### src/rtl/vga_pkg.sv
// Shared constants for the VGA PMOD dither path: Bayer thresholds,
// pipeline depth and the RGB field layout of the incoming pixel word.
package vga_pkg;

  // Phase counters, frame counter and thresholds are all this narrow.
  typedef logic [1:0] phase_t;
  typedef logic [3:0] thresh_t;

  // Cycles from any input to its aligned output (colour, de, hs, vs).
  localparam int PIPE_LATENCY = 2;

  // Channel field offsets inside {r[7:0], g[7:0], b[7:0]}.
  localparam int R_LSB = 16;
  localparam int G_LSB = 8;
  localparam int B_LSB = 0;
  localparam int CHAN_W = 8;
  localparam int NUM_CHAN = 3;

  // 4x4 ordered-dither thresholds, entry index = {row, col}, entry 0 at the LSB.
  // Rows (col 0..3): 0,8,2,10 / 12,4,14,6 / 3,11,1,9 / 15,7,13,5
  localparam logic [63:0] BAYER_FLAT = {
    4'd5,  4'd13, 4'd7,  4'd15,
    4'd9,  4'd1,  4'd11, 4'd3,
    4'd6,  4'd14, 4'd4,  4'd12,
    4'd10, 4'd2,  4'd8,  4'd0
  };

  // Threshold for a given row (line phase) and column.
  function automatic thresh_t bayer_lookup(input phase_t row, input phase_t col);
    logic [5:0] base;
    base = {row, col, 2'b00};
    return BAYER_FLAT[base +: 4];
  endfunction

  // Channel 0 = red, 1 = green, 2 = blue.
  function automatic int channel_lsb(input int idx);
    case (idx)
      0:       return R_LSB;
      1:       return G_LSB;
      default: return B_LSB;
    endcase
  endfunction

endpackage

### src/rtl/vga_dither_channel.sv
// One colour channel of the second pipeline stage: adds the dither
// threshold, saturates at full scale, keeps the top 4 bits and blanks
// the result outside the display-enable window.
module vga_dither_channel
  import vga_pkg::*;
#(
  parameter bit DITHER_EN = 1'b1
) (
  input  logic          clk,
  input  logic          reset,
  input  logic [7:0]    c,
  input  thresh_t       t,
  input  logic          de,
  output logic [3:0]    q
);

  logic [8:0] sum;
  logic [3:0] dith;
  logic [3:0] q_next;

  // Add threshold, clamp on carry-out so bright inputs never wrap to dark.
  always_comb begin
    sum    = {1'b0, c} + {5'b0, t};
    dith   = sum[8] ? 4'hF : sum[7:4];
    q_next = 4'h0;
    if (de) begin
      q_next = DITHER_EN ? dith : c[7:4];
    end
  end

  // Output register; reset flushes any in-flight colour.
  always_ff @(posedge clk) begin
    if (reset) begin
      q <= 4'h0;
    end else begin
      q <= q_next;
    end
  end

endmodule

### src/rtl/vga_pmod_dither.sv
// 24-bit VGA pixel stream to 12-bit PMOD DAC with 4x4 ordered dithering.
// Stage 1 captures the pixel with its threshold; stage 2 (per channel)
// dithers and registers the colour. de/hs/vs ride a matching delay line.
module vga_pmod_dither
  import vga_pkg::*;
#(
  parameter bit DITHER_EN        = 1'b1,
  parameter bit TEMPORAL_EN      = 1'b1,
  parameter bit SYNC_ACTIVE_HIGH = 1'b1
) (
  input  logic        clk,
  input  logic        reset,
  input  logic        vga_active,
  input  logic        vga_hsync,
  input  logic        vga_vsync,
  input  logic [23:0] vga_pixel_rgb,
  output logic [3:0]  pmod_r,
  output logic [3:0]  pmod_g,
  output logic [3:0]  pmod_b,
  output logic        pmod_de,
  output logic        pmod_hs,
  output logic        pmod_vs
);

  localparam logic SYNC_IDLE = SYNC_ACTIVE_HIGH ? 1'b0 : 1'b1;

  phase_t  x_phase_reg, x_phase_next;
  phase_t  y_phase_reg, y_phase_next;
  phase_t  frame_reg,   frame_next;
  logic    active_prev_reg;
  logic    vsync_prev_reg;
  logic    active_fall;
  logic    vsync_rise;
  phase_t  col;
  thresh_t t_now;

  logic [23:0] pixel_s1_reg;
  thresh_t     t_s1_reg;

  logic de_pipe_reg [PIPE_LATENCY];
  logic hs_pipe_reg [PIPE_LATENCY];
  logic vs_pipe_reg [PIPE_LATENCY];

  logic [3:0] chan_q [NUM_CHAN];

  // Edge detection and next-state of the phase/frame counters.
  // A vsync edge outranks a same-cycle line end so the frame starts on row 0.
  always_comb begin
    active_fall = active_prev_reg & ~vga_active;
    vsync_rise  = (vga_vsync != SYNC_IDLE) && (vsync_prev_reg == SYNC_IDLE);

    x_phase_next = vga_active ? phase_t'(x_phase_reg + 2'd1) : 2'd0;
    y_phase_next = y_phase_reg;
    frame_next   = frame_reg;
    if (vsync_rise) begin
      y_phase_next = 2'd0;
      frame_next   = phase_t'(frame_reg + 2'd1);
    end else if (active_fall) begin
      y_phase_next = phase_t'(y_phase_reg + 2'd1);
    end

    col   = TEMPORAL_EN ? phase_t'(x_phase_reg + frame_reg) : x_phase_reg;
    t_now = bayer_lookup(y_phase_reg, col);
  end

  // Phase/frame counters and the previous-cycle samples used for edges.
  always_ff @(posedge clk) begin
    if (reset) begin
      x_phase_reg     <= 2'd0;
      y_phase_reg     <= 2'd0;
      frame_reg       <= 2'd0;
      active_prev_reg <= 1'b0;
      vsync_prev_reg  <= SYNC_IDLE;
    end else begin
      x_phase_reg     <= x_phase_next;
      y_phase_reg     <= y_phase_next;
      frame_reg       <= frame_next;
      active_prev_reg <= vga_active;
      vsync_prev_reg  <= vga_vsync;
    end
  end

  // Stage 1: capture the pixel together with the threshold chosen for it.
  always_ff @(posedge clk) begin
    if (reset) begin
      pixel_s1_reg <= 24'h0;
      t_s1_reg     <= 4'h0;
    end else begin
      pixel_s1_reg <= vga_pixel_rgb;
      t_s1_reg     <= t_now;
    end
  end

  // Control delay line; element 0 is stage 1, the last element drives the pins.
  genvar gi;
  generate
    for (gi = 0; gi < PIPE_LATENCY; gi++) begin : g_sync
      if (gi == 0) begin : g_head
        // First tap samples the timing-core inputs.
        always_ff @(posedge clk) begin
          if (reset) begin
            de_pipe_reg[gi] <= 1'b0;
            hs_pipe_reg[gi] <= SYNC_IDLE;
            vs_pipe_reg[gi] <= SYNC_IDLE;
          end else begin
            de_pipe_reg[gi] <= vga_active;
            hs_pipe_reg[gi] <= vga_hsync;
            vs_pipe_reg[gi] <= vga_vsync;
          end
        end
      end else begin : g_tail
        // Later taps shift the previous tap along.
        always_ff @(posedge clk) begin
          if (reset) begin
            de_pipe_reg[gi] <= 1'b0;
            hs_pipe_reg[gi] <= SYNC_IDLE;
            vs_pipe_reg[gi] <= SYNC_IDLE;
          end else begin
            de_pipe_reg[gi] <= de_pipe_reg[gi-1];
            hs_pipe_reg[gi] <= hs_pipe_reg[gi-1];
            vs_pipe_reg[gi] <= vs_pipe_reg[gi-1];
          end
        end
      end
    end
  endgenerate

  // Stage 2: one dither slice per colour, gated by the stage-1 enable.
  generate
    for (gi = 0; gi < NUM_CHAN; gi++) begin : g_chan
      localparam int LSB = channel_lsb(gi);
      vga_dither_channel #(
        .DITHER_EN (DITHER_EN)
      ) u_chan (
        .clk   (clk),
        .reset (reset),
        .c     (pixel_s1_reg[LSB +: CHAN_W]),
        .t     (t_s1_reg),
        .de    (de_pipe_reg[0]),
        .q     (chan_q[gi])
      );
    end
  endgenerate

  assign pmod_r  = chan_q[0];
  assign pmod_g  = chan_q[1];
  assign pmod_b  = chan_q[2];
  assign pmod_de = de_pipe_reg[PIPE_LATENCY-1];
  assign pmod_hs = hs_pipe_reg[PIPE_LATENCY-1];
  assign pmod_vs = vs_pipe_reg[PIPE_LATENCY-1];

endmodule

### config.mk
export PLATFORM = asap7
export DESIGN_NAME = vga_pmod_dither
export DESIGN_NICKNAME = d
export VERILOG_FILES = /design/src/rtl/vga_pkg.sv /design/src/rtl/vga_dither_channel.sv /design/src/rtl/vga_pmod_dither.sv
export SDC_FILE = /design/constraint.sdc
export NUM_CORES = 1
export LEC_CHECK = 0
export BUFFER_PORTS_ARGS = -buffer_cell BUFx2_ASAP7_75t_R
export CAP_MARGIN = 20
export CORE_MARGIN = 2
export CORE_UTILIZATION = 50
export CORNER = BC
export CTS_BUF_LIST = BUFx4_ASAP7_75t_R
export DETAILED_ROUTE_END_ITERATION = 10
export PLACE_DENSITY = 0.77
export SLEW_MARGIN = 20
export SYNTH_ARGS = -nofsm -noshare
export SYNTH_HDL_FRONTEND = slang
export SYNTH_HIERARCHICAL = 1
export SYNTH_MINIMUM_KEEP_SIZE = 0
export SYNTH_SLANG_ARGS = --single-unit
### constraint.sdc
# times in ps, capacitances in fF
create_clock -name clk -period 160 [get_ports clk]
set_input_delay 16 -clock clk [delete_from_list [all_inputs] [get_ports clk]]
set_output_delay 16 -clock clk [all_outputs]
set_load 2 [all_outputs]
Word-level counts from Yosys, hierarchy flattened
Memory sizes are Yosys's and may differ from the RTL's.
Index checks and enable logic that the tools add are counted.
{"block": "totals", "ff_bits": 48, "mem_bits_rw": 6, "inputBits": 29, "n_memories": 3}
{"name": "de_pipe_reg", "words": 2, "word_bits": 1, "read_ports": 2, "rd_ports_with_merged_regs": 0, "write_ports": 2, "line_no": "vga_pmod_dither.sv:40", "source": "logic de_pipe_reg [PIPE_LATENCY];"}
{"name": "hs_pipe_reg", "words": 2, "word_bits": 1, "read_ports": 2, "rd_ports_with_merged_regs": 0, "write_ports": 2, "line_no": "vga_pmod_dither.sv:41", "source": "logic hs_pipe_reg [PIPE_LATENCY];"}
{"name": "vs_pipe_reg", "words": 2, "word_bits": 1, "read_ports": 2, "rd_ports_with_merged_regs": 0, "write_ports": 2, "line_no": "vga_pmod_dither.sv:42", "source": "logic vs_pipe_reg [PIPE_LATENCY];"}
{"block": "op_classes", "addsub": 7, "n_shift": 1, "muxes": 12, "bitwise": 10, "n_reduce_logical": 4}
{"operator": "$shiftx A64 B7 Y4 const A", "n": 1}
{"operator": "$add A8 B4 Y9", "n": 3}
{"operator": "$mux W4", "n": 3}
{"operator": "$mux W1", "n": 9}
{"operator": "$add A2 B1 Y2 const B", "n": 3}
{"operator": "$or A1 B1 Y1", "n": 6}
{"operator": "$reduce_or A2 Y1", "n": 3}
{"operator": "$not A1 Y1", "n": 3}
{"operator": "$add A2 B2 Y2", "n": 1}
{"operator": "$and A1 B1 Y1", "n": 1}
{"operator": "$logic_and A1 B1 Y1", "n": 1}

Longest topological paths before layout
Gate-level depths: netlist of the first run.
{"block": "depth", "word_depth": 3, "ltp_mapped": 7, "depth_no_buf": 6}

By module
The synthesis of the first run kept the hierarchy.
{"module": "vga_pmod_dither", "instances": 1, "cells_each": 133, "area_per_inst_um2": 19.479}
{"module": "vga_dither_channel", "instances": 3, "cells_each": 36, "area_per_inst_um2": 4.199}

Worst setup path before layout of the first run
OpenSTA, ideal clock, no wires.
{"block": "synth_timing", "path_kind": "register to register", "from": "register t_s1_reg[3]", "to": "register g_chan[0].u_chan.q[1]", "setup_time_ps": 10.1, "t_arrival_ps": 167.5, "required_time_ps": 149.9, "setup_slack_ps": -17.6, "path_stages_with_launch": 8, "n_path_buf": 1, "cell_sequence": "DFFHQNx1 > INVx1 > OA21x2 > OA221x2 > OR2x2 > BUFx6f > AO21x1 > OA211x2"}
{"block": "synth_via", "elab_chain_len": 2}
{"element": "start: declaration", "line_no": "vga_pmod_dither.sv:38", "source": "thresh_t t_s1_reg;"}
{"element": "start signal: assignment", "line_no": "vga_pmod_dither.sv:90", "source": "t_s1_reg <= t_now;"}
{"element": "$add A8 B4 Y9", "line_no": "vga_dither_channel.sv:23", "source": "sum = {1'b0, c} + {5'b0, t};"}
{"element": "$mux W4", "line_no": "vga_dither_channel.sv:24", "source": "dith = sum[8] ? 4'hF : sum[7:4];"}
{"element": "end signal: assignment", "line_no": "vga_dither_channel.sv:36", "source": "q <= q_next;"}
{"element": "end: declaration", "line_no": "vga_dither_channel.sv:14", "source": "output logic [3:0] q"}
No other way between the ends.
A chain may end at the register's enable or synchronous reset.

Worst setup path in the final report of the first run
Same ends and word-level chain as after synthesis.

==> impl_metrics.json, run 1 <==
{
  "grt_pass1_wl_um": 855,
  "io_buffer_count": 43,
  "routed_wl_um": 508,
  "max_freq_ghz": 6.03,
  "vias": 2097,
  "outcome": "finished with violations",
  "critPathSlowestCell": "DFFHQNx1",
  "largest_reg_flops": 24,
  "drt_iter0_drc": 39,
  "ys_ff_latch": 52,
  "start_kind": "flip-flop",
  "vias_per_cell": 5.30,
  "grt_pass1_vias": 2057,
  "gp_congestion": 0.531,
  "avgSynthCellArea_um2": 0.133,
  "hold_path_depth": 4,
  "dieWidth_um": 12.0,
  "max_cap_viol_count": 0,
  "r2r_cells": 6,
  "grt_max_degree": 35,
  "cts_buffers": 5,
  "drcViolationCount": 0,
  "setup_viol": 8,
  "num-fill-cells": 339,
  "core_area_um2": 62.2,
  "htreeDepth": 2,
  "path_clk_slew_ps": 22,
  "hpwl_um": 361,
  "holdPathEnd": "y_phase_reg[0]",
  "design_area_um2": 40.5,
  "synth_cells": 241,
  "min_period_ps": 166,
  "hold_violations": 0,
  "clockBufferDepth": 2,
  "rows": 29,
  "yosys_warnings": 35,
  "synth_cell_types": 26,
  "grt_overflow_total": 0,
  "areaGrowthSynthToFinish_pct": 26.2,
  "finalCritPeriodShare_pct": 104,
  "slowest_delay_ps": 47,
  "place_area_um2": 35.3,
  "power_density_nw_per_um2": 22400,
  "synth-async-reset-ratio_pct": 0,
  "worstSetupEndpointType": "flip-flop",
  "antenna_cells": 0,
  "crit_type": "reg -> reg",
  "grt_use_total_pct": 4.44,
  "cts-root-buf": "BUFx4",
  "drive_gt1_share_pct": 52.7,
  "drv_slew": 0,
  "utilization_pct": 65.1,
  "maxSlewHeadroom_pct": 83.5,
  "skew_ps": 3.16,
  "finalNetCount": 366,
  "register_area_um2": 15.2,
  "peakVddDrop_uv": 5470,
  "hold_ws_ps": 2.36,
  "worstPathArrival_ps": 209,
  "ant_nets": 0,
  "ys_seq_area_share_pct": 47.3,
  "io_pins": 44,
  "path_cells": "INVx2 -> OA21x2 -> OA221x2 -> OR2x6 -> AO21x1 -> OA211x2",
  "firstDrtPassIters": 3,
  "synth_nets": 270,
  "cts_tree": "built",
  "worstHoldStart": "vga_active",
  "worstPathMaxFanout": 7,
  "hp-class": "in -> reg",
  "reg2reg_from": "t_s1_reg[3]",
  "rsz0062_at_grt": "yes",
  "multi_input_area_um2": 13.0,
  "clock-sinks": 52,
  "start_util_pct": 51.6,
  "synth_ff_type": "DFFHQNx1",
  "wire_per_inst_um": 1.28,
  "die_y_um": 12.0,
  "clkLatencyLatePin_ps": 45,
  "reg2reg_slack_ps": -6,
  "reg2reg_to": "g_chan[0].u_chan/q[1]",
  "synthesis.area_um2": 32.1,
  "tightest_slew_ps": 52.8,
  "fp.dieArea_um2": 144,
  "setup_slack_ps": -5.73,
  "violations": "setup timing",
  "worstPathRequired_ps": 203,
  "leakage_nw": 25.2
}
## timing repair
item / CTS / global route
cloned: 1 / 0
setup endpoints to repair: 12 / 12
pin swaps: 1 / 5
resized for setup: 4 / 2
setup buffers: 0 / 1
endpoints found under the hold margin: 37 / 0
hold buffers: 55 / 0
## how the worst max path moves through the flow
| stage | endpoint | slack (ps) | from |
|---|---|---|---|
| floorplan | g_chan[0].u_chan/q[1] | -10 | t_s1_reg[3] |
| global placement | g_chan[1].u_chan/q[1] | -9 | t_s1_reg[3] |
| detailed placement | g_chan[0].u_chan/q[1] | -11 | t_s1_reg[3] |
| CTS | g_chan[0].u_chan/q[1] | -5 | t_s1_reg[3] |
| global route | g_chan[0].u_chan/q[1] | -9 | t_s1_reg[3] |
| finish | g_chan[0].u_chan/q[1] | -6 | t_s1_reg[3] |
## through the flow
stage / setup slack (ps) / TNS (ps) / power, mW / std cells
6_report: -5.73 / -21.0 / 0.905 / 396
3_3_place_gp: -8.80 / -69.4 / 0.643 / 331
5_1_grt: -9.05 / -65.0 / 0.930 / 396
3_5_place_dp: -10.5 / -84.3 / 0.645 / 331
4_1_cts: -5.01 / -17.7 / 0.906 / 395
2_1_floorplan: -10.5 / -85.6 / 0.634 / 241
## layout make-up
class / count / area share (%)
Sequential cell: 52 / 37.5
Multi-Input combinational cell: 121 / 32.2
Timing Repair Buffer: 99 / 17.9
Inverter: 57 / 6.34
Tap cell: 58 / 4.18
Clock buffer: 5 / 1.26
Clock inverter: 3 / 0.540
Timing Repair inverter: 1 / 0.144
## synth_stat cells (5+ instances only)
cell type	n	share of area (%)
AND2x2	32	8.7
OA211x2	12	4.4
NAND2x1	6	1.6
NOR2x1	5	1.4
AO21x1	12	3.3
AND4x1	7	2.2
AND3x1	12	3.3
BUFx6f	6	2.7
INVx1	56	7.6
OA21x2	9	2.9
DFFHQNx1	52	47
## report_power, final
part / switching, mW / internal, mW
combinational: 0.0619 / 0.0805
sequential: 0.0128 / 0.506
clock: 0.158 / 0.0858
total: 0.233 / 0.672
## cells by family after synthesis
group	count (synthesis)	synth area share, %
xor gates and xnor gates	6	3.14
buffers and inverters	68	13.1
and+or+nand+nor	75	22.4
DFF	52	47.3
AOI/OAI and AO/OA	40	14.1
## worst max-delay path: cells and delay by family, from the launching register on
kind                   cells  cell delay, ps
AO/OA/AOI/OAI              4              83
flip-flops                 1              47
AND/OR/NAND/NOR            1              22
buffers and inverters      1              13
## cell usage in the layout, fill, tap and decap left out, drive strengths merged, types with 3 or more instances in the layout
| cell | Yosys | layout |
|---|---|---|
| NOR2 | 5 | 5 |
| OAI21 | 3 | 3 |
| INV | 57 | 61 |
| XOR2 | 5 | 5 |
| NAND3 | 3 | 3 |
| AND2 | 32 | 32 |
| OR2 | 3 | 3 |
| OA221 | 3 | 3 |
| AND3 | 14 | 14 |
| AO21 | 12 | 12 |
| OA21 | 9 | 9 |
| BUF | 11 | 104 |
| AND4 | 7 | 7 |
| NAND2 | 7 | 7 |
| DFFHQN | 52 | 52 |
| OR3 | 3 | 3 |
| OA211 | 12 | 12 |
## metal layers
| metal | global-route usage [%] | vias up | wire length (um) |
|---|---|---|---|
| M5 | 2.55 | 0 | 38 |
| M4 | 1.27 | 33 | 24 |
| M6 | 0 | 0 | 0 |
| M7 | 0 | - | 0 |
| M2 | 7.61 | 1056 | 176 |
| M1 | - | 933 | - |
| M3 | 10.0 | 75 | 269 |
(Power assumes the default switching activity.)
==> run 2: changes to the inputs <==
--- a/config.mk
+++ b/config.mk
@@ -8,14 +8,16 @@
 export BUFFER_PORTS_ARGS = -buffer_cell BUFx2_ASAP7_75t_R
 export CAP_MARGIN = 20
 export CORE_MARGIN = 2
-export CORE_UTILIZATION = 50
+export CORE_UTILIZATION = 45
 export CORNER = BC
 export CTS_BUF_LIST = BUFx4_ASAP7_75t_R
 export DETAILED_ROUTE_END_ITERATION = 10
-export PLACE_DENSITY = 0.77
+export PLACE_DENSITY = 0.7
+export SKIP_LAST_GASP = 1
 export SLEW_MARGIN = 20
 export SYNTH_ARGS = -nofsm -noshare
 export SYNTH_HDL_FRONTEND = slang
 export SYNTH_HIERARCHICAL = 1
 export SYNTH_MINIMUM_KEEP_SIZE = 0
 export SYNTH_SLANG_ARGS = --single-unit
+export TNS_END_PERCENT = 100
==> run 2 against run 1 <==
The run still ends with setup timing unresolved. Worst setup slack better by 0.23 ps. Wire length is 0.20% higher. Critical path depth stayed put. First-iteration DRC count is 23% higher. Power hardly changed.
==> impl_metrics.json, run 2 (synthesis results as in run 1) <==
{
  "wl_m2_um": 169,
  "skew_ps": 3.65,
  "setup_slack_ps": -5.49,
  "hpwl_um": 373,
  "grt.m3_usage_pct": 9.23,
  "finalNetCount": 365,
  "drcViolationCount": 0,
  "start_util_pct": 47.3,
  "leakage_nw": 25.0,
  "stdcell_count": 397,
  "violations": "setup timing",
  "htreeDepth": 2,
  "antenna_cells": 0,
  "final_common_cell": "BUFx2",
  "power_density_nw_per_um2": 22400,
  "worstPathRequired_ps": 203,
  "setup_viol": 12,
  "dpl_worst_slack_ps": -10.7,
  "min_period_ps": 165,
  "crit_type": "reg -> reg",
  "start_kind": "flip-flop",
  "wl_m4_um": 26,
  "io_buffer_count": 43,
  "areaGrowthSynthToFinish_pct": 25.9,
  "worstPathArrival_ps": 209,
  "gr-usage-m2_pct": 6.88,
  "gp_congestion": 0.511,
  "clockBufferDepth": 2,
  "max_freq_ghz": 6.04,
  "vias": 2067,
  "dieWidth_um": 12.4,
  "rsz0062_at_grt": "yes",
  "wire_per_inst_um": 1.28,
  "finalCritPeriodShare_pct": 103,
  "outcome": "finished with violations",
  "core_area_um2": 67.8,
  "reg2reg_from": "t_s1_reg[3]",
  "worstSetupEndpointType": "flip-flop",
  "hold_ws_ps": 1.35,
  "die_y_um": 12.4,
  "drive_gt1_share_pct": 52.2,
  "rows": 30,
  "clock-sinks": 52,
  "ant_nets": 0,
  "hold_violations": 0,
  "worstPathMaxFanout": 7,
  "cts-root-buf": "BUFx4",
  "total_power_uw": 904,
  "grt_overflow_total": 0,
  "peakVddDrop_uv": 6870,
  "grt_pass1_wl_um": 847,
  "fp.dieArea_um2": 155,
  "grt.busiest_layer": "M3",
  "cts_tree": "built",
  "path_clk_slew_ps": 23,
  "cts_setup_buffers": 0,
  "io_pins": 44,
  "routed_wl_um": 509,
  "vias_per_cell": 5.21,
  "m4_usage_pct": 1.70,
  "final_cell_mix": "98 x BUFx2, 54 x INVx1, 52 x DFFHQNx1, 32 x AND2x2",
  "max_cap_viol_count": 0,
  "grt_max_degree": 35,
  "firstDrtPassIters": 2,
  "wl_m3_um": 259,
  "drv_slew": 0,
  "worstHoldStart": "vga_active",
  "largest_reg_flops": 24,
  "place_inst": 333,
  "clkLatencyLatePin_ps": 45,
  "grt_use_total_pct": 4.22,
  "drt_iter0_drc": 48,
  "grt_pass1_vias": 2074,
  "maxSlewHeadroom_pct": 80.4,
  "cts_buffers": 5,
  "hp-class": "in -> reg",
  "startpoint": "t_s1_reg[3]",
  "tightest_slew_ps": 62.7
}
[run 2: cell count changes in the layout (fill, tap and decap cells not counted), sizes merged]
cell,previous run,this run
BUF,104,103
[run 2: where the power goes]
part / internal, mW / switching [mW] / leakage [nW] / total, mW
clock network: 0.0860 / 0.159 / 0.527 / 0.245
logic: 0.0792 / 0.0614 / 16.1 / 0.141
registers: 0.506 / 0.0126 / 8.40 / 0.518
[run 2: area by class of cell]
| class | instances | area (um2) |
|---|---|---|
| fill | 353 | 27.4 |
| inverter | 57 | 2.57 |
| sequential | 52 | 15.2 |
| timing repair inverter | 1 | 0.0583 |
| clock inverter | 3 | 0.219 |
| multi-input combinational | 121 | 13.0 |
| timing repair buffer | 98 | 7.14 |
| tap | 60 | 1.75 |
| clock buffer | 5 | 0.510 |
[run 2: worst paths after layout]
check,slack [ps],cells past startpoint,endpoint
max,-5,6,g_chan[1].u_chan/q[1]
min,1,4,y_phase_reg[0]
max reg2reg,-5,6,g_chan[1].u_chan/q[1]
min reg2reg,34,1,hs_pipe_reg[1]
[run 2: worst max-delay path, cell delays in order, from the launching register on]
cell and delay [ps]:
DFFHQNx1 47, INVx2 13, OA21x2 19, OA221x2 23, OR2x6 22, AO21x1 15, OA211x2 25
[run 2: through the flow]
step	area (um2)	utilization [%]	TNS, ps
global placement	35.3	52.1	-71.0
global route	40.4	59.6	-66.9
floorplan	32.1	-	-85.6
finish	40.4	59.6	-31.4
detailed placement	35.3	52.1	-84.2
CTS	40.4	59.5	-20.8
[run 2: layer usage]
layer	part of all wire [%]	vias up
M4	5.1	38
M1	-	933
M5	10	0
M2	33	1032
M3	51	64
M7	0	-
M6	0	0
[run 2: what timing repair did]
| action | 4_1_cts | 5_1_grt |
|---|---|---|
| gates resized for setup | 4 | 1 |
| pin swaps | 3 | 3 |
| gates cloned | 1 | 0 |
| hold buffers | 55 | 0 |
| endpoints found under the hold margin | 37 | 0 |
| setup endpoints to repair | 12 | 12 |
==> run 3: changes to the inputs <==
==> constraint.sdc (replaced) <==
# times in ps, capacitances in fF
create_clock -name clk -period 160 [get_ports clk]
set_input_delay 8 -clock clk [delete_from_list [all_inputs] [get_ports clk]]
set_output_delay 8 -clock clk [all_outputs]
set_load 2 [all_outputs]
==> run 3 against run 2 <==
The run still ends with setup timing unresolved. Largest cell class unchanged. Highest routed layer unchanged. Via count rose by 5.1%. Global-route usage rose by 0.18 points. Critical endpoint unchanged. Clock power barely moved. First-iteration DRC count fell by 17%. Design area rose by 4.9%.
==> impl_metrics.json, run 3 (synthesis results as in run 1) <==
{
  "setup_slack_ps": -5.47,
  "wire_per_inst_um": 1.27,
  "num-fill-cells": 349,
  "max_cap_viol_count": 0,
  "design_area_um2": 42.4,
  "reg2reg_slack_ps": -5,
  "hp-class": "in -> reg",
  "areaGrowthSynthToFinish_pct": 32.0,
  "worstSetupEndpointType": "flip-flop",
  "antenna_cells": 0,
  "worstPathRequired_ps": 203,
  "tightest_slew_ps": 58.8,
  "reg2reg_to": "g_chan[1].u_chan/q[1]",
  "hold_ws_ps": 1.92,
  "outcome": "finished with violations",
  "holdPathEnd": "x_phase_reg[0]",
  "drt_iter0_drc": 40,
  "start_kind": "flip-flop",
  "setup_viol": 11,
  "worstPathMaxFanout": 7,
  "place_area_um2": 35.3,
  "rsz0062_at_grt": "yes",
  "utilization_pct": 62.5,
  "grt_pass1_vias": 2171,
  "final_cell_mix": "125 x BUFx2, 54 x INVx1, 52 x DFFHQNx1, 32 x AND2x2",
  "finalCritPeriodShare_pct": 103,
  "peakVddDrop_uv": 6410,
  "reg2reg_from": "t_s1_reg[3]",
  "io_pins": 44,
  "firstDrtPassIters": 2,
  "r2r_cells": 6,
  "crit_type": "reg -> reg",
  "maxSlewHeadroom_pct": 81.6,
  "finalNetCount": 392,
  "vias": 2172,
  "start_util_pct": 47.3,
  "dieWidth_um": 12.4,
  "routed_wl_um": 538,
  "cts_setup_buffers": 0,
  "io_buffer_count": 43,
  "hold_violations": 0,
  "largest_reg_flops": 24,
  "clkLatencyLatePin_ps": 45,
  "skew_ps": 3.55,
  "violations": "setup timing",
  "grt_overflow_total": 0,
  "grt_use_total_pct": 4.41,
  "hold_path_depth": 4,
  "grt_pass1_wl_um": 885,
  "fp.dieArea_um2": 155,
  "cts_tree": "built",
  "path_clk_slew_ps": 24,
  "gp_congestion": 0.511,
  "total_power_uw": 919,
  "final_common_cell": "BUFx2",
  "drcViolationCount": 0,
  "leakage_nw": 26.3,
  "power_density_nw_per_um2": 21700,
  "worstPathArrival_ps": 209,
  "worstHoldStart": "vga_active",
  "drv_slew": 0,
  "rows": 30,
  "hpwl_um": 373,
  "min_period_ps": 165,
  "cts_buffers": 5,
  "ant_nets": 0,
  "core_area_um2": 67.8,
  "drive_gt1_share_pct": 55.8,
  "grt_max_degree": 35,
  "clockBufferDepth": 2,
  "cts-root-buf": "BUFx4",
  "htreeDepth": 2,
  "die_y_um": 12.4,
  "vias_per_cell": 5.12,
  "clock-sinks": 52,
  "max_freq_ghz": 6.04
}
==> run 3: worst max-delay path by stage <==
stage / startpoint / end / slack [ps] / cells after the start
after floorplan: t_s1_reg[3] / g_chan[0].u_chan/q[1] / -10 / 7
after global placement: t_s1_reg[3] / g_chan[1].u_chan/q[1] / -9 / 6
after detailed placement: t_s1_reg[3] / g_chan[1].u_chan/q[1] / -11 / 6
after CTS: t_s1_reg[3] / g_chan[1].u_chan/q[1] / -4 / 6
after global routing: t_s1_reg[3] / g_chan[1].u_chan/q[1] / -8 / 6
final: t_s1_reg[3] / g_chan[1].u_chan/q[1] / -5 / 6
==> run 3: power breakdown <==
group          internal (mW)  switching [mW]  leakage [nW]  total (mW)
logic                 0.0900          0.0652          17.3       0.155
clock network         0.0860           0.160         0.527       0.246
registers              0.506          0.0126          8.40       0.518
==> run 3: critical path: stages, from the launching register on <==
cell	delay (ps)
DFFHQNx1	47
INVx2	13
OA21x2	19
OA221x2	23
OR2x6	22
AO21x1	15
OA211x2	25
==> run 3: repair_timing <==
item,in CTS,in global routing
hold endpoints to repair,38,1
cloned,1,0
resized for setup,4,1
setup endpoints to repair,12,12
pin swaps,3,4
hold buffers,81,1
==> run 3: area by class of cell <==
cell class / count / area [um2] / share of cell area [%]
multi-input cells: 121 / 13.0 / 30.6
clock inverters: 3 / 0.219 / 0.516
flip-flops and latches: 52 / 15.2 / 35.8
clock buffers: 5 / 0.510 / 1.20
repair buffers: 125 / 9.11 / 21.5
repair inverters: 1 / 0.0583 / 0.138
inverters: 57 / 2.57 / 6.06
well taps: 60 / 1.75 / 4.13
==> run 3: per-stage QoR <==
step / cells / setup WS (ps) / TNS [ps]
finish: 424 / -5.47 / -30.4
global route: 424 / -8.26 / -62.4
CTS: 423 / -4.34 / -20.8
detailed placement: 333 / -10.7 / -84.2
global placement: 333 / -8.99 / -71.0
floorplan: 241 / -10.5 / -85.6
==> run 3: per-layer routing <==
metal  share of wire (%)  wire length, um  GRT usage [%]  vias to the layer above
M2                    32              173           7.02                     1083
M6                     0                0              0                        0
M3                    53              283           10.0                       68
M5                   9.7               52           2.68                        0
M1                     -                -              -                      987
M7                     0                0              0                        -
M4                   5.4               29           1.67                       34
